### src/rtl/fifo_pkg.sv
// fifo_pkg: shared constants and types for the FIFO controller slice.
//   DW    - default data width in bits
//   AW    - default address width (DEPTH = 2**AW entries)
//   ptr_t - read/write pointer type (AW bits, wraps naturally)
//   cnt_t - occupancy type (AW+1 bits, holds 0..DEPTH)
package fifo_pkg;

    localparam int DW    = 8;
    localparam int AW    = 4;
    localparam int DEPTH = 1 << AW;

    typedef logic [AW-1:0] ptr_t;
    typedef logic [AW:0]   cnt_t;

endpackage

### src/rtl/fifo_store.sv
// fifo_store: DEPTH x DW distributed-RAM-style storage.
// Combinational read on ra, synchronous write on wa. Separate read and
// write addresses let the controller dequeue and enqueue in the same cycle.
//   clk - write clock
//   we  - write enable
//   wa  - write address
//   d   - write data
//   ra  - read address
//   spo - combinational read data at ra
// Contents are deliberately not reset.
module fifo_store #(
    parameter int DW = fifo_pkg::DW,
    parameter int AW = fifo_pkg::AW
) (
    input  logic          clk,
    input  logic          we,
    input  logic [AW-1:0] wa,
    input  logic [DW-1:0] d,
    input  logic [AW-1:0] ra,
    output logic [DW-1:0] spo
);

    logic [DW-1:0] mem [1 << AW];

    always_ff @(posedge clk) begin
        if (we) mem[wa] <= d;
    end

    // A same-cycle write to ra lands after the edge, so a read here sees
    // the old word (needed when full and both ops fire with wp == rp).
    assign spo = mem[ra];

endmodule

### src/rtl/fifo_queue_ctrl.sv
// fifo_queue_ctrl: synchronous FIFO controller in front of fifo_store.
// Turns enqueue/dequeue requests into store traffic and registers the
// dequeued word.
//   clk       - system clock, all state on rising edge
//   rst       - synchronous active-high reset
//   enq       - enqueue request (edge- or level-qualified, see EDGE_DETECT)
//   in        - data to enqueue, sampled on the accepting edge
//   deq       - dequeue request
//   out       - last dequeued word, registered
//   out_valid - one-cycle pulse: out updated on the preceding edge
//   full      - count == 2**AW
//   empty     - count == 0
//   count     - current occupancy 0..2**AW
module fifo_queue_ctrl #(
    parameter int DW          = fifo_pkg::DW,
    parameter int AW          = fifo_pkg::AW,
    parameter bit EDGE_DETECT = 1'b1
) (
    input  logic          clk,
    input  logic          rst,
    input  logic          enq,
    input  logic [DW-1:0] in,
    input  logic          deq,
    output logic [DW-1:0] out,
    output logic          out_valid,
    output logic          full,
    output logic          empty,
    output logic [AW:0]   count
);

    import fifo_pkg::*;

    localparam logic [AW:0] FULL_CNT = {1'b1, {AW{1'b0}}};

    logic [AW-1:0] rp_q, rp_d, wp_q, wp_d;
    logic [AW:0]   count_q, count_d;
    logic [DW-1:0] out_q, out_d;
    logic          out_valid_q, out_valid_d;
    logic          enq_q, enq_d, deq_q, deq_d;

    logic          enq_r, deq_r, do_enq, do_deq;
    logic [DW-1:0] rd_data;

    fifo_store #(
        .DW (DW),
        .AW (AW)
    ) u_store (
        .clk (clk),
        .we  (do_enq),
        .wa  (wp_q),
        .d   (in),
        .ra  (rp_q),
        .spo (rd_data)
    );

    always_comb begin
        enq_d = enq;
        deq_d = deq;

        // History flops reset to 0, so a request held through reset
        // release still counts as a rising edge.
        enq_r = EDGE_DETECT ? (enq & ~enq_q) : enq;
        deq_r = EDGE_DETECT ? (deq & ~deq_q) : deq;

        empty = (count_q == '0);
        full  = (count_q == FULL_CNT);

        do_deq = deq_r & ~empty;
        // A full queue still accepts a write when a read frees a slot
        // in the same cycle.
        do_enq = enq_r & (~full | do_deq);

        rp_d        = rp_q;
        wp_d        = wp_q;
        out_d       = out_q;
        out_valid_d = 1'b0;
        count_d     = count_q;

        if (do_enq) wp_d = wp_q + 1'b1;

        if (do_deq) begin
            out_d       = rd_data;
            out_valid_d = 1'b1;
            rp_d        = rp_q + 1'b1;
        end

        case ({do_enq, do_deq})
            2'b10:   count_d = count_q + 1'b1;
            2'b01:   count_d = count_q - 1'b1;
            default: count_d = count_q;
        endcase
    end

    always_ff @(posedge clk) begin
        if (rst) begin
            rp_q        <= '0;
            wp_q        <= '0;
            count_q     <= '0;
            out_q       <= '0;
            out_valid_q <= 1'b0;
            enq_q       <= 1'b0;
            deq_q       <= 1'b0;
        end else begin
            rp_q        <= rp_d;
            wp_q        <= wp_d;
            count_q     <= count_d;
            out_q       <= out_d;
            out_valid_q <= out_valid_d;
            enq_q       <= enq_d;
            deq_q       <= deq_d;
        end
    end

    assign out       = out_q;
    assign out_valid = out_valid_q;
    assign count     = count_q;

endmodule

### config.mk
export PLATFORM = ihp-sg13g2
export DESIGN_NAME = fifo_queue_ctrl
export DESIGN_NICKNAME = d
export VERILOG_FILES = /design/src/rtl/fifo_pkg.sv /design/src/rtl/fifo_store.sv /design/src/rtl/fifo_queue_ctrl.sv
export SDC_FILE = /design/constraint.sdc
export NUM_CORES = 1
export LEC_CHECK = 0
export BUFFER_PORTS_ARGS = -buffer_cell sg13g2_buf_2
export CAP_MARGIN = 40
export CORE_ASPECT_RATIO = 0.7
export CORE_MARGIN = 20
export CORE_UTILIZATION = 35
export DETAILED_ROUTE_END_ITERATION = 7
export GPL_ROUTABILITY_DRIVEN = 0
export HOLD_SLACK_MARGIN = 0.08
export PLACE_DENSITY_LB_ADDON = 0.12
export SETUP_SLACK_MARGIN = 0.02
export SYNTH_ARGS = -nofsm -noshare
export SYNTH_HDL_FRONTEND = slang
export SYNTH_SLANG_ARGS = --single-unit
### constraint.sdc
create_clock -name clk -period 1.82 [get_ports clk]
set_input_delay 0.273 -clock clk [delete_from_list [all_inputs] [get_ports clk]]
set_output_delay 0.273 -clock clk [all_outputs]
set_load 0.05 [all_outputs]
==> results of run 1 <==
power breakdown:
| group | total, mW | switching [mW] | internal (mW) |
|---|---|---|---|
| clock network | 3.78 | 1.17 | 2.62 |
| logic | 0.752 | 0.354 | 0.398 |
| registers | 4.94 | 0.103 | 4.84 |
| total | 9.48 | 1.62 | 7.85 |
final cells by class:
| class | instances | share of cell area |
|---|---|---|
| clock inverter | 8 | 0.00275 |
| timing repair buffer | 88 | 0.0488 |
| multi-input combinational | 279 | 0.311 |
| clock buffer | 49 | 0.0951 |
| tie | 152 | 0.0698 |
| sequential | 152 | 0.471 |
| inverter | 4 | 0.00138 |
worst max-delay path by stage:
stage                                    end  slack, ns  cells after the start
after floorplan           u_store.mem[15][0]       0.37                      8
after global placement     u_store.mem[2][6]       0.10                      6
after detailed placement   u_store.mem[2][3]       0.07                      6
after CTS                  u_store.mem[2][3]        0.1                      7
after global routing       u_store.mem[3][3]       0.05                      8
final                      u_store.mem[3][6]       0.15                      8
state kept, by name (all words and copies together), names as in the netlist:
signal       flops
out_valid        1
wp_q             4
count            5
rp_q             4
enq_q            1
out              8
u_store.mem    128
deq_q            1
cell families (layout without fill, tap and decap cells):
group / after synthesis / in the layout / synth area share
other cells: 1 / 152 / 0.000560
xor+xnor: 8 / 8 / 0.00896
buf+inv: 59 / 149 / 0.0462
simple gates: 82 / 82 / 0.0557
mux: 171 / 171 / 0.301
flops: 152 / 152 / 0.574
compound gates: 18 / 18 / 0.0132
timing repair:
action,CTS,global route
endpoints found under the setup margin,0,28
resized for setup,0,2
setup buffers,0,0
hold buffers,3,0
endpoints found under the hold margin,4,0
worst max-delay path, stage by stage:
cell	delay, ns
dlygate4sd3_1	0.35
buf_2	0.08
nand2b_1	0.15
nand3_1	0.14
and3_1	0.15
buf_1	0.13
nand2_1	0.41
mux2_1	0.23
stage by stage:
step	setup slack (ns)	std cells	area (µm²)	utilization	total power, mW
2_1_floorplan	0.367	642	14100	-	5.54
3_3_place_gp	0.102	674	14200	0.400	5.73
3_5_place_dp	0.0666	674	14200	0.400	5.74
4_1_cts	0.0965	734	15800	0.445	9.53
5_1_grt	0.0521	732	15800	0.445	9.77
6_report	0.147	732	15800	0.445	9.48
cell usage in the layout, fill, tap and decap left out:
cell and n:
a21oi_1 14, a221oi_1 1, a22oi_1 1, and2_1 5, and3_1 2, and4_1 2
buf_1 44, buf_16 16, buf_2 37, buf_4 3, buf_8 34, dfrbpq_1 152
dlygate4sd3_1 3, inv_1 12, mux2_1 131, mux4_1 40, nand2_1 23, nand2_2 1
nand2b_1 9, nand3_1 9, nand4_1 2, nor2_1 12, nor2b_1 10, nor3_1 1
nor4_1 2, nor4_2 2, o21ai_1 2, or2_1 1, or3_1 1, tiehi 152
xnor2_1 3, xor2_1 5
routing by layer:
layer   vias to the layer above  share of wire  global-route usage
Metal3                       12           0.51               0.111
Metal2                     1871           0.49               0.130
Metal4                        0         0.0011                   0
Metal5                        -              0                   0
Metal1                     2260              -                   -
==> out/metrics.csv, run 1 <==
stage,metric,value,unit
finish,n_antenna_cell,0,
synthesis,synth-seq-area-share,0.574,
cts,numCtsBuffers,49,
global_route,grt_remaining_overflow,0,
synthesis,synth_most_common_cell,dfrbpq_1,
detailed_routing,firstDrtPassIters,4,
floorplanning,top_level_ports,28,
power_and_ir_drop,ir_worst_vdd,5.53,mV
cts,clkLatencyLatePin,0.37,ns
finish,register_area,7450,µm²
sta,drv_slew,0,
sta,tightest_slew,0.572,ns
synthesis,yosysUniqueCellTypes,29,
worst_setup_path,reg2reg_depth,7,
global_route,track_usage,0.0600,
synthesis,synth.cells.most_frequent,"152 x dfrbpq_1, 131 x mux2_1, 40 x mux4_1",
floorplanning,core,35600,µm²
worst_setup_path,critPathKind,in2reg,
worst_setup_path,crit_start,deq,
cts,cts_num_sinks,152,
sta,rsz0062_at_grt,false,
global_route,grt_max_degree,17,
detailed_routing,drc_errors,0,
worst_hold_path,hold_path_end,u_store.mem[11][1],
synthesis,synth_area_per_cell,26.4,µm²
synthesis,syn_inst,491,
detailed_routing,via_per_inst,5.66,
detailed_routing,vias,4143,
floorplanning,fp.dieW,270,µm
run_status,violations,max-fanout violations,
detailed_routing,wl_metal4,27,µm
sta,hold_viol,0,
worst_setup_path,arrival,1.92,ns
detailed_routing,drt-metal2-wl,11.6,mm
sta,finalSetupTns,0,ns
synthesis,ys_seq_elements,152,
finish,fill_cells,2022,
cts,cts-htree-levels,5,
power_and_ir_drop,power.leakage,1340,nW
synthesis,synth.yosys.warnings,1,
cts,cts_tree,done,
global_route,grt_pass1_wl,35.9,mm
finish,drive_gt1_frac,0.127,
cts,root_buffer,buf_8,
placed_design,dp_hpwl,17.1,mm
sta,period_needed,1.67,ns
floorplanning,fp-row-count,41,
floorplanning,die-area,54300,µm²
synthesis,synth_area,13000,µm²
detailed_routing,drt-total-wl,23.5,mm
floorplanning,nWellTaps,0,
worst_hold_path,hold_class,in2reg,
sta,drv_fanout,1,
sta,holdWs,0.112,ns
cts,clkTransAtPathRegs,0.03,ns
synthesis,yosysTopAreaCell,dfrbpq_1,
worst_setup_path,startpoint_type,input port,
detailed_routing,drt-initial-drc-count,117,
synthesis,synthFlopType,dfrbpq_1,
global_route,first_global_vias,4759,
worst_setup_path,critical_path_required,2.07,ns
worst_hold_path,hold_depth,2,
sta,fin_crit_sh,0.919,
worst_setup_path,ff2ff_setup_slack,0.19,ns
sta,max_freq,598,MHz
synthesis,netlist.area_leader.share,0.574,
worst_setup_path,reg2reg_from,count[0],
finish,area_growth,22.0,%
power_and_ir_drop,p_per_area,599,nW/µm²
sta,finalSetupViolCount,0,
detailed_routing,wl_per_cell,32.1,µm
floorplanning,start_util,0.365,
worst_setup_path,end_kind,register,
detailed_routing,antenna_left,0,
worst_setup_path,r2r-end,u_store.mem[1][0],
synthesis,synth_area_leaders,"dfrbpq_1 57%, mux2_1 18%, mux4_1 12%",
sta,relSlewSlack,0.772,
placed_design,port_buffers,27,
worst_hold_path,worstHoldStart,in[1],
finish,num-nets-final,738,
global_route,antenna_found_initial,0,
job,maxCapViolations,0,
finish,multi_input_area,4920,µm²
detailed_routing,route.metal3.wl,11.9,mm
worst_setup_path,cp_max_fo,8,
cts,max-clock-path-buffers,3,
run_status,status,finished with violations,
floorplanning,dieHeight,201,µm
sta,fin_skew,0.00612,ns
Note: power is estimated with default switching activity, not from simulation.
==> inputs of run 2 (changes only) <==
--- a/config.mk
+++ b/config.mk
@@ -5,11 +5,12 @@
 export SDC_FILE = /design/constraint.sdc
 export NUM_CORES = 1
 export LEC_CHECK = 0
-export BUFFER_PORTS_ARGS = -buffer_cell sg13g2_buf_2
+export BUFFER_PORTS_ARGS = -buffer_cell sg13g2_buf_1
 export CAP_MARGIN = 40
 export CORE_ASPECT_RATIO = 0.7
 export CORE_MARGIN = 20
 export CORE_UTILIZATION = 35
+export CTS_BUF_LIST = sg13g2_buf_2 sg13g2_buf_4 sg13g2_buf_8
 export DETAILED_ROUTE_END_ITERATION = 7
 export GPL_ROUTABILITY_DRIVEN = 0
 export HOLD_SLACK_MARGIN = 0.08
==> constraint.sdc (replaced) <==
create_clock -name clk -period 1.9 [get_ports clk]
set_input_delay 0.285 -clock clk [delete_from_list [all_inputs] [get_ports clk]]
set_output_delay 0.285 -clock clk [all_outputs]
set_load 0.05 [all_outputs]
==> run 2 against run 1 <==
Effect of this change:
- the flow still finishes with violations (max-fanout violations)
- non-clock buffer count fell by 2
- sequential share of layout area rose by 1.4 points
- cell area fell by 2.8%
- total power fell by 12%
- via count rose by 2.1%
- critical path type is now reg2reg
- largest cell class unchanged
- largest power group unchanged
==> out/metrics.csv, run 2 (synthesized netlist as in run 1, its figures left out) <==
stage,metric,value,unit,change
run_status,status,finished with violations,,
detailed_routing,drt-total-wl,23.5,mm,-0.19%
cts,numCtsBuffers,49,,unchanged
finish,design_area,15400,µm²,-2.8%
finish,area_growth,18.6,%,
floorplanning,fp.dieW,270,µm,unchanged
global_route,track_usage,0.0600,,about the same
worst_setup_path,arrival,1.82,ns,-0.10 ns
worst_setup_path,ff2ff_setup_slack,0.27,ns,+0.08 ns
power_and_ir_drop,p_comb_frac,0.085,,+0.006
floorplanning,top_level_ports,28,,unchanged
finish,largest_register_ffs,128,,unchanged
placed_design,pre_cts_ws,0.144,ns,+0.0771 ns
cts,cts_resized,0,,unchanged
sta,hold_viol,0,,unchanged
detailed_routing,via_per_inst,5.80,,+2.4%
cts,clkTransAtPathRegs,0.03,ns,about the same
placed_design,port_buffers,27,,unchanged
floorplanning,fp-row-count,41,,unchanged
finish,n_antenna_cell,0,,unchanged
cts,clkLatencyLatePin,0.31,ns,-0.06 ns
power_and_ir_drop,p_per_area,544,nW/µm²,-9.3%
floorplanning,core,35600,µm²,unchanged
worst_setup_path,reg2reg_from,deq_q,,
global_route,grt_pass1_wl,35.7,mm,-0.66%
floorplanning,die-area,54300,µm²,unchanged
finish,final_cell_mix,"152 x dfrbpq_1, 152 x tiehi, 131 x mux2_1",,
sta,drv_slew,0,,unchanged
sta,period_needed,1.63,ns,
sta,relSlewSlack,0.833,,+0.0614
detailed_routing,wl_per_cell,32.2,µm,about the same
global_route,first_global_vias,4756,,-0.063%
worst_hold_path,hold_class,in2reg,,
finish,drive_gt1_frac,0.0877,,-0.0394
sta,finalSetupViolCount,0,,unchanged
global_route,antenna_found_initial,0,,unchanged
power_and_ir_drop,p_sw_frac,0.175,,+0.00331
cts,max-clock-path-buffers,3,,unchanged
power_and_ir_drop,internal-power,6.90,mW,-12%
worst_hold_path,hold_depth,2,,unchanged
worst_setup_path,critical_path_required,2.09,ns,+0.02 ns
detailed_routing,firstDrtPassIters,4,,unchanged
detailed_routing,antenna_left,0,,unchanged
floorplanning,dieHeight,201,µm,unchanged
finish,top_register,u_store.mem,,
sta,drv_fanout,1,,unchanged
worst_setup_path,cp_max_fo,7,,-1
sta,layout_setup_ws,0.270,ns,+0.123 ns
floorplanning,nWellTaps,0,,unchanged
worst_setup_path,crit_start,deq_q,,
worst_hold_path,worstHoldStart,deq,,
finish,register_area,7450,µm²,unchanged
floorplanning,start_util,0.365,,unchanged
sta,tightest_slew,0.418,ns,-0.154 ns
detailed_routing,drc_errors,0,,unchanged
sta,finalSetupTns,0,ns,unchanged
worst_setup_path,reg2reg_depth,6,,-1
finish,num-nets-final,736,,-0.27%
worst_hold_path,hold_path_end,deq_q,,
detailed_routing,drt-initial-drc-count,140,,+20%
sta,max_freq,614,MHz,
job,maxCapViolations,0,,unchanged
worst_setup_path,end_kind,register,,
placed_design,dp_hpwl,17.3,mm,+0.89%
detailed_routing,vias,4231,,+2.1%
global_route,grt_remaining_overflow,0,,unchanged
power_and_ir_drop,p_seq_frac,0.566,,+0.045
global_route,grt_max_degree,17,,unchanged
sta,fin_skew,0.00788,ns,+0.00175 ns
power_and_ir_drop,power,8.36,mW,-12%
power_and_ir_drop,power.leakage,1350,nW,+0.67%
power_and_ir_drop,ir_worst_vdd,6.60,mV,+19%
finish,fill_cells,2069,,+2.3%
power_and_ir_drop,clkPwrFrac,0.348,,-0.051
worst_setup_path,startpoint_type,register,,
cts,cts_num_sinks,152,,unchanged
cts,cts-htree-levels,5,,unchanged
worst_setup_path,critPathKind,reg2reg,,
cts,cts_hold_buf,0,,-3
worst_setup_path,r2r-end,u_store.mem[13][6],,
cts,cts_tree,done,,
finish,multi_input_area,4910,µm²,-0.29%
sta,fin_crit_sh,0.858,,
run_status,violations,max-fanout violations,,
cts,post-cts-setup-buffers,0,,unchanged
power_and_ir_drop,switchingPower,1.46,mW,-10%
sta,rsz0062_at_grt,false,,
placed_design,placed_area,14200,µm²,-0.33%
cts,root_buffer,buf_8,,
[run 2: cell types whose count changed in the layout (fill, tap and decap cells not counted), sizes merged]
cell / delta
dlygate4sd3: -3
buf: +1
[run 2: layout make-up]
class                      count  share of cell area
timing repair buffer          86              0.0449
multi-input combinational    279               0.319
clock buffer                  49              0.0752
sequential                   152               0.484
clock inverter                 8             0.00283
tie                          152              0.0718
inverter                       4             0.00142
[run 2: metal layers]
layer | up-vias | routed length (µm) | track usage
Metal5 | - | 0 | 0
Metal4 | 0 | 336 | 0.000734
Metal2 | 1944 | 10900 | 0.128
Metal3 | 41 | 12200 | 0.112
Metal1 | 2246 | - | -
[run 2: metrics by stage]
step | hold slack (ns) | std cells | util
after floorplan | 0.299 | 642 | -
after global placement | 0.292 | 673 | 0.399
after detailed placement | 0.299 | 673 | 0.399
after CTS | 0.128 | 730 | 0.432
after global routing | 0.120 | 730 | 0.432
final | 0.147 | 730 | 0.432
[run 2: how the worst max path moves through the flow]
stage | to | slack (ns) | depth (start not counted)
after floorplan | u_store.mem[15][0] | 0.45 | 8
after global placement | u_store.mem[13][0] | 0.16 | 7
after detailed placement | u_store.mem[13][0] | 0.14 | 7
after CTS | u_store.mem[13][0] | 0.31 | 6
after global routing | u_store.mem[13][0] | 0.18 | 6
final | u_store.mem[13][6] | 0.27 | 6
[run 2: worst max-delay path: stages, from the launching register on]
cell      delay [ns]
dfrbpq_1        0.16
nand2b_1        0.19
and3_1          0.18
nor4_1          0.35
nand3_1         0.22
buf_1           0.23
mux2_1          0.18
[run 2: power by group through the flow]
| stage | clock network [mW] | registers (mW) | logic, mW |
|---|---|---|---|
| 2_1_floorplan | 0 | 4.78 | 0.521 |
| 3_3_place_gp | 0 | 4.77 | 0.716 |
| 3_5_place_dp | 0 | 4.77 | 0.719 |
| 4_1_cts | 2.94 | 4.74 | 0.723 |
| 5_1_grt | 3.10 | 4.75 | 0.780 |
| 6_report | 2.91 | 4.73 | 0.714 |
==> inputs of run 3 (changes only) <==
--- a/config.mk
+++ b/config.mk
@@ -8,7 +8,7 @@
 export BUFFER_PORTS_ARGS = -buffer_cell sg13g2_buf_1
 export CAP_MARGIN = 40
 export CORE_ASPECT_RATIO = 0.7
-export CORE_MARGIN = 20
+export CORE_MARGIN = 25
 export CORE_UTILIZATION = 35
 export CTS_BUF_LIST = sg13g2_buf_2 sg13g2_buf_4 sg13g2_buf_8
 export DETAILED_ROUTE_END_ITERATION = 7
@@ -18,4 +18,5 @@
 export SETUP_SLACK_MARGIN = 0.02
 export SYNTH_ARGS = -nofsm -noshare
 export SYNTH_HDL_FRONTEND = slang
+export SYNTH_HIERARCHICAL = 1
 export SYNTH_SLANG_ARGS = --single-unit
==> run 3 against run 2 <==
Effect of this change:
- the flow still finishes with violations (max-fanout violations)
- sequential power barely moved
- area after synthesis rose by 1.5%
- count of clock-buffer cells in the layout did not move
- register-to-register slack got worse by 0.06 ns
- global-route usage fell by 0.72 points
- highest routed layer unchanged
- utilization fell by 0.71 points
- critical path depth rose by 1
- clock power barely moved
- first-iteration DRC count rose by 34%
- total power barely moved
- final cell count rose by 5.5%
- setup slack got worse by 0.062 ns
==> out/metrics.csv, run 3 <==
stage,metric,value,unit,change
sta,period_needed,1.69,ns,+0.0619 ns
detailed_routing,firstDrtPassIters,4,,unchanged
sta,drv_slew,0,,unchanged
finish,design_area,15600,µm²,+1.4%
floorplanning,die-area,59800,µm²,+10%
worst_setup_path,cp_max_fo,8,,+1
finish,num-nets-final,776,,+5.4%
cts,root_buffer,buf_8,,
power_and_ir_drop,internal-power,6.90,mW,about the same
global_route,grt_remaining_overflow,0,,unchanged
finish,area_growth,18.4,%,
synthesis,synth_most_common_cell,dfrbpq_1,,
placed_design,port_buffers,27,,unchanged
cts,cts-htree-levels,5,,unchanged
synthesis,synth-seq-area-share,0.566,,-0.00861
global_route,grt_max_degree,17,,unchanged
placed_design,placed_area,14400,µm²,+1.5%
detailed_routing,via_per_inst,5.85,,+0.92%
sta,relSlewSlack,0.815,,-0.0179
sta,hold_viol,0,,unchanged
sta,max_freq,591,MHz,-3.7%
cts,clkLatencyLatePin,0.30,ns,about the same
floorplanning,fp.dieW,282,µm,+4.3%
cts,cts_num_sinks,152,,unchanged
floorplanning,start_util,0.359,,-0.00550
synthesis,synth_area_per_cell,25.2,µm²,-4.5%
worst_setup_path,end_kind,register,,
detailed_routing,drc_errors,0,,unchanged
global_route,grt_pass1_wl,36.2,mm,+1.4%
power_and_ir_drop,p_sw_frac,0.174,,-0.000619
detailed_routing,antenna_left,0,,unchanged
sta,drv_fanout,1,,unchanged
finish,largest_register_ffs,128,,unchanged
sta,fin_skew,0.00509,ns,-0.00279 ns
power_and_ir_drop,p_seq_frac,0.568,,+0.002
floorplanning,nWellTaps,0,,unchanged
finish,finalNonFillerCells,770,,+5.5%
worst_setup_path,startpoint_type,register,,
finish,top_register,u_store/mem,,
cts,cts_tree,done,,
floorplanning,core,36700,µm²,+3.1%
floorplanning,fp-row-count,42,,+2.4%
detailed_routing,drt-total-wl,23.4,mm,-0.48%
synthesis,synth_area,13200,µm²,+1.5%
floorplanning,top_level_ports,28,,unchanged
placed_design,place_inst,713,,+5.9%
sta,finalSetupViolCount,0,,unchanged
power_and_ir_drop,power.leakage,1410,nW,+4.4%
worst_setup_path,cp_slowest_cell,buf_1,,
synthesis,synth_area_leaders,"dfrbpq_1 57%, mux2_1 18%, mux4_1 9.3%",,
detailed_routing,drt-initial-drc-count,188,,+34%
finish,fill_cells,2138,,+3.3%
sta,holdWs,0.159,ns,+0.0123 ns
finish,drive_gt1_frac,0.110,,+0.0227
synthesis,synthFlopType,dfrbpq_1,,
synthesis,synth.cells.most_frequent,"152 x dfrbpq_1, 127 x mux2_1, 32 x mux4_1",,
synthesis,synth.yosys.warnings,4,,+3
power_and_ir_drop,p_per_area,536,nW/µm²,-1.4%
worst_hold_path,hold_class,in2reg,,
synthesis,yosysTopAreaCell,dfrbpq_1,,
cts,max-clock-path-buffers,3,,unchanged
power_and_ir_drop,p_comb_frac,0.086,,about the same
run_status,status,finished with violations,,
detailed_routing,vias,4504,,+6.5%
floorplanning,dieHeight,212,µm,+5.6%
detailed_routing,wl_per_cell,30.4,µm,-5.6%
worst_setup_path,cp_cell_sequence,or4_1 > nor3_2 > nor2_1 > nand2b_1 > nor3_1 > buf_1 > mux2_1,,
sta,finalSetupTns,0,ns,unchanged
power_and_ir_drop,clkPwrFrac,0.346,,-0.002
run_status,violations,max-fanout violations,,
cts,clkTransAtPathRegs,0.03,ns,about the same
global_route,first_global_vias,5016,,+5.5%
job,maxCapViolations,0,,unchanged
cts,post-cts-setup-buffers,0,,unchanged
finish,final_cell_mix,"152 x dfrbpq_1, 152 x tiehi, 127 x mux2_1",,
synthesis,yosysUniqueCellTypes,28,,-3.4%
sta,fin_crit_sh,0.890,,+0.0326
placed_design,dp_hpwl,17.1,mm,-1.2%
worst_setup_path,arrival,1.87,ns,+0.05 ns
global_route,track_usage,0.0528,,-0.00720
power_and_ir_drop,ir_worst_vdd,6.73,mV,+2.0%
global_route,antenna_found_initial,0,,unchanged
cts,numCtsBuffers,49,,unchanged
sta,tightest_slew,0.463,ns,+0.0450 ns
worst_setup_path,critPathKind,reg2reg,,
synthesis,netlist.area_leader.share,0.566,,-0.00861
worst_setup_path,cp_slowest_stage_delay,0.29,ns,-0.06 ns
synthesis,ys_seq_elements,152,,unchanged
sta,rsz0062_at_grt,false,,
power_and_ir_drop,power,8.36,mW,about the same
synthesis,syn_inst,522,,+6.3%
finish,n_antenna_cell,0,,unchanged
worst_setup_path,critical_path_required,2.08,ns,about the same
power_and_ir_drop,switchingPower,1.45,mW,-0.35%
run 3: cell types whose count changed after synthesis, sizes merged, moves of 4 or more:
cell / change
nand2: +7
xor2: -5
nor2: +12
buf: -4
mux4: -8
nor3: +11
nand2b: -4
mux2: +5
a22oi: +17
and2: -4
nand3b: +5
nand3: -6
run 3: repair_timing:
item	CTS	global route
endpoints found under the setup margin	0	1
hold buffers	0	0
resized for setup	0	1
run 3: metrics by stage:
| step | setup slack [ns] | util |
|---|---|---|
| after global placement | 0.133 | 0.392 |
| after global routing | 0.0721 | 0.425 |
| after CTS | 0.163 | 0.425 |
| after floorplan | 0.389 | - |
| final | 0.208 | 0.425 |
| after detailed placement | 0.101 | 0.392 |
run 3: logic make-up after synthesis:
family,share of synthesized area
XOR/XNOR,0.00110
AND/OR/NAND/NOR,0.0707
multiplexers,0.281
AO/OA/AOI/OAI,0.0284
buffers and inverters,0.0514
flip-flops,0.566
other,0.00110
run 3: path summary, 6_finish.rpt:
path | startpoint | endpoint | slack (ns) | depth (start not counted)
max reg2reg | count[2] | u_store/mem[8][0] | 0.21 | 7
min | deq | deq_q | 0.16 | 2
max | count[2] | u_store/mem[8][0] | 0.21 | 7
min reg2reg | out[2] | out[2] | 0.29 | 2
run 3: layout make-up:
class,count,area [µm²],share of cell area
Sequential cell,152,7450,0.478
Clock buffer,49,1160,0.0742
Multi-Input combinational cell,311,5020,0.322
Timing Repair Buffer,92,778,0.0500
Inverter,6,32.7,0.00210
Clock inverter,8,43.5,0.00279
Tie cell,152,1100,0.0708
run 3: critical path, delay by kind of cell (launching register included):
family	cells	cell delay [ns]
buffers and inverters	1	0.29
muxes	1	0.23
DFF	1	0.25
and+or+nand+nor	5	0.80
run 3: metal layers:
metal,share of wire,wire (µm),up-vias,global-route usage
Metal1,-,-,2378,-
Metal2,0.48,11200,2096,0.111
Metal3,0.52,12100,30,0.101
Metal4,0.0045,105,0,0
Metal5,0,0,-,0
run 3: power groups by stage:
stage / Sequential (mW) / Combinational, mW / Clock (mW)
6_report: 4.75 / 0.719 / 2.89
5_1_grt: 4.77 / 0.783 / 3.09
4_1_cts: 4.75 / 0.728 / 2.94
3_5_place_dp: 4.78 / 0.723 / 0
3_3_place_gp: 4.78 / 0.718 / 0
2_1_floorplan: 4.80 / 0.513 / 0
